`src/rtl/adpll_ref_select.sv`:
```
// adpll_ref_select: N-input reference front end for the ADPLL.
// Synchronises each candidate reference into fpga_clk_i and qualifies it with a
// loss-of-reference watchdog. A DRAIN/SWAP/ARM sequence switches channels
// without glitches, under manual selection or automatic failover.
// Optional feature: define REF_FREQ_MEAS_EN to add period_o / period_valid_o,
// which report the period of the active channel.
module adpll_ref_select #(
    parameter int unsigned                NUM_REFS      = 4,
    parameter int unsigned                SEL_WIDTH     = 2,
    parameter int unsigned                SYNC_STAGES   = 2,
    parameter int unsigned                TIMEOUT_WIDTH = 12,
    parameter logic [TIMEOUT_WIDTH-1:0]   TIMEOUT       = 12'd4000,
    parameter int unsigned                QUAL_EDGES    = 4
) (
    input  logic                     fpga_clk_i,
    input  logic                     reset_i,
    input  logic [NUM_REFS-1:0]      ref_clk_i,
    input  logic [SEL_WIDTH-1:0]     sel_i,
    input  logic                     auto_i,
    output logic                     ref_clk_o,
    output logic [SEL_WIDTH-1:0]     active_o,
    output logic [NUM_REFS-1:0]      ref_valid_o,
    output logic                     switching_o,
    output logic                     no_ref_o
`ifdef REF_FREQ_MEAS_EN
    ,
    output logic [TIMEOUT_WIDTH-1:0] period_o,
    output logic                     period_valid_o
`endif
);

    localparam int unsigned               EDGE_W     = $clog2(QUAL_EDGES + 1);
    localparam logic [EDGE_W-1:0]         QUAL_MAX   = EDGE_W'(QUAL_EDGES);
    localparam logic [EDGE_W-1:0]         QUAL_M1    = EDGE_W'(QUAL_EDGES - 1);
    localparam logic [TIMEOUT_WIDTH-1:0]  TIMEOUT_M1 = TIMEOUT - 1'b1;

    typedef enum logic [2:0] {StHold, StArm, StRun, StDrain, StSwap} state_e;

    // ---------------------------------------------------------------- sync
    logic [NUM_REFS-1:0] sync_q [SYNC_STAGES];
    logic [NUM_REFS-1:0] s;
    logic [NUM_REFS-1:0] s_d_q;
    logic [NUM_REFS-1:0] rise;

    // Synchroniser chain plus one edge-detect flop per channel.
    always_ff @(posedge fpga_clk_i or posedge reset_i) begin
        if (reset_i) begin
            for (int i = 0; i < int'(SYNC_STAGES); i++) sync_q[i] <= '0;
            s_d_q <= '0;
        end else begin
            sync_q[0] <= ref_clk_i;
            for (int i = 1; i < int'(SYNC_STAGES); i++) sync_q[i] <= sync_q[i-1];
            s_d_q <= s;
        end
    end

    assign s    = sync_q[SYNC_STAGES-1];
    assign rise = s & ~s_d_q;

    // ------------------------------------------------------------ watchdog
    logic [TIMEOUT_WIDTH-1:0] wd_cnt_q   [NUM_REFS];
    logic [TIMEOUT_WIDTH-1:0] wd_cnt_d   [NUM_REFS];
    logic [EDGE_W-1:0]        edge_cnt_q [NUM_REFS];
    logic [EDGE_W-1:0]        edge_cnt_d [NUM_REFS];
    logic [NUM_REFS-1:0]      valid_q;
    logic [NUM_REFS-1:0]      valid_d;
    logic [NUM_REFS-1:0]      to_evt;
    logic                     no_ref_q;

    // Per-channel watchdog: a rise clears the counter; a rise that follows a timeout
    // restarts qualification but does not count as an in-time edge.
    always_comb begin
        for (int n = 0; n < int'(NUM_REFS); n++) begin
            wd_cnt_d[n]   = wd_cnt_q[n];
            edge_cnt_d[n] = edge_cnt_q[n];
            valid_d[n]    = valid_q[n];
            to_evt[n]     = ~rise[n] & (wd_cnt_q[n] >= TIMEOUT_M1);
            if (rise[n]) begin
                wd_cnt_d[n] = '0;
                if (wd_cnt_q[n] < TIMEOUT) begin
                    if (edge_cnt_q[n] < QUAL_MAX) edge_cnt_d[n] = edge_cnt_q[n] + 1'b1;
                    if (edge_cnt_q[n] == QUAL_M1) valid_d[n] = 1'b1;
                end
            end else begin
                if (wd_cnt_q[n] < TIMEOUT) wd_cnt_d[n] = wd_cnt_q[n] + 1'b1;
                if (to_evt[n]) begin
                    valid_d[n]    = 1'b0;
                    edge_cnt_d[n] = '0;
                end
            end
        end
    end

    // Watchdog state registers and the registered no-reference flag.
    always_ff @(posedge fpga_clk_i or posedge reset_i) begin
        if (reset_i) begin
            for (int n = 0; n < int'(NUM_REFS); n++) begin
                wd_cnt_q[n]   <= '0;
                edge_cnt_q[n] <= '0;
            end
            valid_q  <= '0;
            no_ref_q <= 1'b1;
        end else begin
            for (int n = 0; n < int'(NUM_REFS); n++) begin
                wd_cnt_q[n]   <= wd_cnt_d[n];
                edge_cnt_q[n] <= edge_cnt_d[n];
            end
            valid_q  <= valid_d;
            no_ref_q <= ~|valid_d;
        end
    end

    // ------------------------------------------------------- target select
    logic [SEL_WIDTH-1:0] sel_eff;
    logic [SEL_WIDTH-1:0] low_idx;
    logic [SEL_WIDTH-1:0] target;
    logic [SEL_WIDTH-1:0] active_q;
    logic                 any_valid;

    // Out-of-range selections fall back to channel 0.
    if (NUM_REFS < (1 << SEL_WIDTH)) begin : gen_sel_clip
        localparam logic [SEL_WIDTH-1:0] LAST = SEL_WIDTH'(NUM_REFS - 1);
        assign sel_eff = (sel_i > LAST) ? '0 : sel_i;
    end else begin : gen_sel_full
        assign sel_eff = sel_i;
    end

    assign any_valid = |valid_q;

    // Target priority: manual selection, else preferred, current, lowest valid.
    always_comb begin
        low_idx = '0;
        for (int i = int'(NUM_REFS) - 1; i >= 0; i--) begin
            if (valid_q[i]) low_idx = SEL_WIDTH'(i);
        end
        if (!auto_i)                 target = sel_eff;
        else if (valid_q[sel_eff])   target = sel_eff;
        else if (valid_q[active_q])  target = active_q;
        else if (any_valid)          target = low_idx;
        else                         target = active_q;
    end

    // ----------------------------------------------------------------- FSM
    state_e                   state_q, state_d;
    logic [SEL_WIDTH-1:0]     active_d;
    logic                     ref_out_q, ref_out_d;
    logic [TIMEOUT_WIDTH-1:0] drain_cnt_q, drain_cnt_d;
    logic                     act_lvl;
    logic                     act_ok;

    assign act_lvl = s_d_q[active_q];
    assign act_ok  = valid_q[active_q];

    // Switchover sequencing: let the current high phase finish, swap while low,
    // then wait for a low level on the new channel so the first pulse is whole.
    always_comb begin
        state_d     = state_q;
        active_d    = active_q;
        ref_out_d   = 1'b0;
        drain_cnt_d = '0;
        unique case (state_q)
            StRun: begin
                ref_out_d = act_lvl;
                if ((target != active_q) || (auto_i && !act_ok)) state_d = StDrain;
            end
            StDrain: begin
                if (!act_lvl || (drain_cnt_q == TIMEOUT_M1)) begin
                    state_d = StSwap;
                end else begin
                    ref_out_d   = 1'b1;
                    drain_cnt_d = drain_cnt_q + 1'b1;
                end
            end
            StSwap: begin
                active_d = target;
                state_d  = StArm;
            end
            StArm: begin
                if (auto_i && !any_valid)  state_d = StHold;
                else if (auto_i && !act_ok) state_d = StSwap;
                else if (!act_lvl)         state_d = StRun;
            end
            StHold: begin
                if (!auto_i || any_valid) state_d = StArm;
            end
            default: state_d = StHold;
        endcase
    end

    // FSM and output registers.
    always_ff @(posedge fpga_clk_i or posedge reset_i) begin
        if (reset_i) begin
            state_q     <= StHold;
            active_q    <= '0;
            ref_out_q   <= 1'b0;
            drain_cnt_q <= '0;
        end else begin
            state_q     <= state_d;
            active_q    <= active_d;
            ref_out_q   <= ref_out_d;
            drain_cnt_q <= drain_cnt_d;
        end
    end

    assign ref_clk_o   = ref_out_q;
    assign active_o    = active_q;
    assign ref_valid_o = valid_q;
    assign switching_o = (state_q != StRun);
    assign no_ref_o    = no_ref_q;

`ifdef REF_FREQ_MEAS_EN
    logic [TIMEOUT_WIDTH-1:0] period_q;
    logic                     period_valid_q;
    logic [1:0]               pedge_q;

    // The watchdog counter already holds cycles-since-last-rise, so the period
    // is that count plus one at the next rise of the active channel.
    always_ff @(posedge fpga_clk_i or posedge reset_i) begin
        if (reset_i) begin
            period_q       <= '0;
            period_valid_q <= 1'b0;
            pedge_q        <= '0;
        end else if ((state_q == StSwap) || to_evt[active_q]) begin
            period_valid_q <= 1'b0;
            pedge_q        <= '0;
        end else if (rise[active_q]) begin
            period_q <= wd_cnt_q[active_q] + 1'b1;
            if (pedge_q != 2'd2) pedge_q <= pedge_q + 1'b1;
            if (pedge_q != 2'd0) period_valid_q <= 1'b1;
        end
    end

    assign period_o       = period_q;
    assign period_valid_o = period_valid_q;
`endif

endmodule

```
`config.mk`:
```
export PLATFORM = asap7
export DESIGN_NAME = adpll_ref_select
export DESIGN_NICKNAME = d
export VERILOG_FILES = /design/src/rtl/adpll_ref_select.sv
export SDC_FILE = /design/constraint.sdc
export NUM_CORES = 1
export LEC_CHECK = 0
export BUFFER_PORTS_ARGS = -buffer_cell BUFx2_ASAP7_75t_R
export CORE_ASPECT_RATIO = 0.5
export CORE_MARGIN = 1.5
export CORE_UTILIZATION = 44
export CORNER = BC
export CTS_CLUSTER_DIAMETER = 10
export DETAILED_ROUTE_END_ITERATION = 8
export RECOVER_POWER = 100
export REMOVE_ABC_BUFFERS = 1
export SLEW_MARGIN = 25
export SYNTH_ARGS = -nofsm -noshare
export SYNTH_HDL_FRONTEND = slang
export SYNTH_SLANG_ARGS = --single-unit
```
`constraint.sdc`:
```
# times in ps, capacitances in fF
create_clock -name fpga_clk_i -period 350 [get_ports fpga_clk_i]
set_clock_uncertainty 15 [all_clocks]
set_input_delay 0 -clock fpga_clk_i [delete_from_list [all_inputs] [get_ports fpga_clk_i]]
set_output_delay 0 -clock fpga_clk_i [all_outputs]
set_load 2 [all_outputs]
```
==> results.yml, run 1 <==
status:
  outcome: "complete, but fails checks"
  violations: "capacitance limit, slew limit"
power:
  ir_drop_v: 0.00311
  p_leak_uw: 0.0373
  power_density_nw_per_um2: 13400
route:
  vias: 4628
  first_iter_violations: 133
  viasPerCell: 6.77
  route.m4.wl_um: 56
  antenna_left: 0
  wl_m2_um: 502
  dr.pass1.iters: 4
  drc_errors: 0
  wl_m3_um: 584
  drt_wl_total_mm: 1.17
  wl_per_cell_um: 1.71
cts:
  cts_tree: "done"
  cts_sinks: 95
  cts_root_buf: "BUFx4"
  clk_pin_slew_ps: 23
  holdBufCountCts: 37
  clk_latency_ps: 50
  h-tree-depth: 3
  cts_made_buffers: 9
  cts_resized: 0
  postCtsSetupBuffers: 0
  cts.path.max_buffers: 2
critical_path:
  path_delay_family: "simple AND/OR/NAND/NOR gates"
  cpPeakStageDelay_ps: 56
  crit_required_ps: 374
  cpMaxStageDelayCell: "DFFASRHQNx1"
  path_max_fanout: 5
  cp_num_buf_inv: 0
  arrival_ps: 291
  worstSetupStartpointType: "flop"
  r2r_start: "drain_cnt_q[0]"
  crit_start: "drain_cnt_q[0]"
  critPathMostFrequentCell: "OR2x2"
  end_kind: "flop"
  path_class: "reg -> reg"
  cp_cell_sequence: "OR5x1 -> OR3x2 -> OR2x2 -> OR3x1 -> OR2x2 -> XOR2x2 -> AND2x4"
timing:
  grt_setup_unrepaired: "no"
  slew_headroom_pct: -12.8
  fin_ws_ps: 83.3
  period_minus_slack_ps: 267
  period_share_pct: 76.2
  worst_hold_slack_ps: 3.60
  setup_tns_ps: 0
  slew_viol_final: 52
  worst_pin_slew_ps: 361
  clock.fmax_mhz: 3750
  setup_viol: 0
  hold_violations: 0
logic_synthesis:
  postSynthCellCount: 464
  avgSynthCellArea_um2: 0.151
  netlist-cell-type-count: 35
  synthArstFlopShare_pct: 100
  yosys_warnings: 1
  synth_area_um2: 70.1
  ys_seq_area_share_pct: 51.4
  synth_ff_type: "DFFASRHQNx1"
  synth-seq-cells: 95
floorplanning:
  fp.dieArea_um2: 249
  fp.dieH_um: 11.9
  io-pin-count: 18
  core.rowCount: 32
  initial_core_util_pct: 45.5
  die_x_um: 20.8
  coreArea_um2: 154
placement:
  dp_slack_ps: 85.6
  dpl.hpwl_um: 806
  placed_area_um2: 76.7
  numPortBuffers: 17
  place_congestion: 0.566
cells_and_area:
  fin_area_um2: 81.3
  most-common-layout-cells: "95 x DFFASRHQNx1, 95 x TIEHIx1, 56 x BUFx2, 52 x INVx1, 45 x AND3x1"
  area_delta_synth_final_pct: 15.9
  drive_gt1_share_pct: 25.8
  nNetsFinal: 624
  finish.utilization_pct: 52.8
  diodes: 0
worst_hold_path:
  holdCritPathClass: "in -> reg"
  hp-start: "ref_clk_i[3]"
grt:
  grt_pass1_vias: 4258
  gr-total-overflow: 0
  grt_first_pass_wirelength_mm: 1.95
  grt_usage_pct: 5.93
  grt_max_degree: 52
job:
  max-cap-violations: 1
kinds of logic (layout without fill, tap and decap cells):
| family | count (synthesis) | after routing | synth area share [%] |
|---|---|---|---|
| compound gates | 84 | 84 | 13.4 |
| xor+xnor | 19 | 19 | 4.35 |
| buf+inv | 63 | 125 | 4.43 |
| flops | 95 | 95 | 51.4 |
| other cells | 1 | 95 | 0.0624 |
| simple gates | 202 | 202 | 26.4 |
final timing paths:
| check | to | slack [ps] | cells after the start |
|---|---|---|---|
| min | sync_q[7] | 4 | 7 |
| max reg2reg | drain_cnt_q[11] | 83 | 7 |
| max in group asynchronous | no_ref_o | 166 | 5 |
| max | drain_cnt_q[11] | 83 | 7 |
| min in group asynchronous | ref_valid_o[0] | 52 | 5 |
| min reg2reg | s[0] | 15 | 1 |
tightest hold or removal path, cell delays in order:
cell and delay, ps:
BUFx2 10, BUFx2 12, BUFx2 12, BUFx2 12
BUFx2 12, BUFx2 12, BUFx2 12
sequential cells by signal, summed over array words and instances, names as in the netlist:
signal       flops
s_d_q            4
no_ref_o         1
active_o         2
edge_cnt_q      12
sync_q           4
state_q          3
drain_cnt_q     12
wd_cnt_q        48
s                4
ref_clk_o        1
ref_valid_o      4
layout make-up:
class / instances / area [um^2]
Tie cell: 95 / 4.16
Inverter: 53 / 2.35
Clock inverter: 6 / 0.714
Multi-Input combinational cell: 305 / 30.9
Timing Repair Buffer: 56 / 4.08
Clock buffer: 10 / 1.15
Sequential cell: 95 / 36.0
Fill cell: 846 / 72.7
Tap cell: 64 / 1.87
synth_stat cells (2+ instances only):
cell type	number	area share, %
NOR2x1	9	1.1
BUFx2	9	0.94
OR2x2	13	1.6
OR3x1	40	5.0
OA21x2	10	1.5
XOR2x2	16	3.7
NAND3x1	2	0.46
OA211x2	7	1.2
AOI21x1	11	1.8
OR5x1	11	1.8
AND2x2	35	4.4
XNOR2x2	3	0.69
OR4x1	10	1.5
NAND2x1	30	3.7
OAI21x1	20	3.3
AOI22x1	4	0.83
AO21x1	23	2.9
AO32x1	3	0.50
AO221x1	2	0.42
DFFASRHQNx1	95	51
AND3x1	45	5.6
AND4x1	3	0.44
INVx1	51	3.2
power breakdown:
| group | leakage [uW] | internal [uW] | switching [uW] | total, uW |
|---|---|---|---|---|
| Clock | 0.00128 | 92.3 | 148 | 240 |
| Sequential | 0.0102 | 386 | 89.1 | 475 |
| Combinational | 0.0258 | 194 | 183 | 377 |
stage by stage:
step / total power, uW / cells
floorplan: 789 / 548
global placement: 847 / 631
detailed placement: 849 / 631
CTS: 1100 / 684
global route: 1130 / 684
finish: 1090 / 684
layer usage:
metal  vias to the layer above  GRT usage (%)  share of wire [%]
M7                           -              0                  0
M6                           0              0                  0
M5                           0           1.11                2.1
M4                          20           1.61                4.8
M3                         138           12.0                 50
M2                        2672           14.1                 43
M1                        1798              -                  -
(Power assumes the default switching activity.)
==> run 2, diff against run 1 <==
==> constraint.sdc (replaced) <==
# times in ps, capacitances in fF
create_clock -name fpga_clk_i -period 251 [get_ports fpga_clk_i]
set_clock_uncertainty 15 [all_clocks]
set_input_delay 0 -clock fpga_clk_i [delete_from_list [all_inputs] [get_ports fpga_clk_i]]
set_output_delay 0 -clock fpga_clk_i [all_outputs]
set_load 2 [all_outputs]
==> run 2 against run 1 <==
The flow now finishes without violations. Register-to-register slack worse by 71 ps. Die area is the same. Global-route usage barely moved. Sequential share of layout area fell by 1.8 points. Critical path depth is the same. Hold slack lost 1.5 ps. Critical path type unchanged. Critical endpoint unchanged. Largest power group unchanged.
==> results.yml, run 2 (synthesis gave the netlist of run 1 again) <==
status:
  outcome: "completed"
cts:
  cts_resized: 0
  cts.path.max_buffers: 2
  cts_tree: "done"
  clk_latency_ps: 50
  cts_root_buf: "BUFx4"
  postCtsSetupBuffers: 0
  cts_sinks: 95
  holdBufCountCts: 38
  cts_made_buffers: 9
  clk_pin_slew_ps: 24
  h-tree-depth: 3
timing:
  worst_pin_slew_ps: 116
  fin_ws_ps: 12.2
  grt_setup_unrepaired: "no"
  clock.fmax_mhz: 4190
  setup_viol: 0
  period_minus_slack_ps: 239
  worst_hold_slack_ps: 2.10
  hold_violations: 0
  slew_headroom_pct: 63.9
  slew_viol_final: 0
  period_share_pct: 95.1
cells_and_area:
  nNetsFinal: 659
  most-common-layout-cells: "95 x DFFASRHQNx1, 95 x TIEHIx1, 68 x BUFx2, 52 x INVx1, 45 x AND3x1"
  area_delta_synth_final_pct: 20.8
  finish.utilization_pct: 55.0
  diodes: 0
  drive_gt1_share_pct: 29.8
  multi_input_area_um2: 30.9
  nFillCells: 818
  largestRegisters: "wd_cnt_q: 48 flops, drain_cnt_q: 12 flops, edge_cnt_q: 12 flops"
  largest_reg_flops: 48
  seq_area_um2: 36.0
  largest_register: "wd_cnt_q"
power:
  p_leak_uw: 0.0413
  pwr-share-comb_pct: 36.7
  ir_drop_v: 0.00527
  power_density_nw_per_um2: 18400
  power_uw: 1560
  internal_power_uw: 959
  seq_power_share_pct: 41.2
  switching_share_pct: 38.3
  switchingPower_uw: 596
  p_clk_share_pct: 22.1
floorplanning:
  die_x_um: 20.8
  coreArea_um2: 154
  core.rowCount: 32
  initial_core_util_pct: 45.5
  fp.dieArea_um2: 249
  io-pin-count: 18
  fp.dieH_um: 11.9
critical_path:
  crit_required_ps: 276
  end_kind: "flop"
  r2r_start: "drain_cnt_q[2]"
  path_max_fanout: 3
  regToRegEndpoint: "drain_cnt_q[11]"
  rrSetupSlack_ps: 12
  crit_start: "drain_cnt_q[2]"
  crit_path_end: "drain_cnt_q[11]"
  reg2reg_depth: 7
  worstSetupStartpointType: "flop"
  arrival_ps: 263
  path_class: "reg -> reg"
placement:
  dp_slack_ps: 14.6
  dpl.hpwl_um: 826
  numPortBuffers: 17
  place_congestion: 0.550
route:
  drt_wl_total_mm: 1.15
  viasPerCell: 6.59
  vias: 4735
  antenna_left: 0
  drc_errors: 0
  dr.pass1.iters: 3
  wl_per_cell_um: 1.60
  first_iter_violations: 144
grt:
  gr-total-overflow: 0
  grt_max_degree: 33
  grt_pass1_vias: 4354
  grt_usage_pct: 5.91
  grt_first_pass_wirelength_mm: 1.96
job:
  max-cap-violations: 0
worst_hold_path:
  holdCritPathClass: "in -> reg"
==> run 2: area by class of cell <==
class	instances	area share [%]
inverters	53	2.77
multi-input cells	305	36.5
well taps	64	2.20
flip-flops and latches	95	42.5
clock inverters	6	1.43
tie cells	95	4.91
repair buffers	91	8.23
clock buffers	10	1.36
==> run 2: routing by layer <==
layer  track usage, %  vias up  wire [um]
M5               1.19        0         19
M4               1.64       21         70
M3               11.6      152        552
M7                  0        -          0
M2               14.3     2694        504
M6                  0        0          0
M1                  -     1868          -
==> run 2: worst min path at each step <==
stage	from	end	slack, ps	cells after the start
2_1_floorplan	ref_clk_i[0]	sync_q[4]	-25	0
3_3_place_gp	ref_clk_i[1]	sync_q[5]	-14	1
3_5_place_dp	ref_clk_i[0]	sync_q[4]	-14	1
4_1_cts	ref_clk_i[3]	sync_q[7]	0.5	7
5_1_grt	ref_clk_i[0]	sync_q[4]	2	7
6_report	ref_clk_i[0]	sync_q[4]	2	7
==> run 2: power groups by stage <==
| stage | combinational (uW) | clock, uW | sequential (uW) |
|---|---|---|---|
| after floorplan | 442 | 0 | 659 |
| after global placement | 555 | 0 | 654 |
| after detailed placement | 559 | 0 | 654 |
| after CTS | 577 | 350 | 641 |
| after global routing | 602 | 365 | 648 |
| final | 570 | 344 | 641 |
==> run 2: metrics by stage <==
step,instances,setup TNS [ps],cell area (um^2)
final,719,0,84.6
after global routing,719,0,84.6
after CTS,719,0,85.0
after detailed placement,665,0,79.8
after global placement,665,0,79.8
after floorplan,548,-17.6,73.5
==> run 2: worst max-delay path, cell delays in order (launching register included) <==
cell	delay, ps
DFFASRHQNx1	51
OR5x1	38
OR3x2	26
OR2x2	18
OR3x1	23
OR2x2	19
XOR2x2	25
AND2x4	13
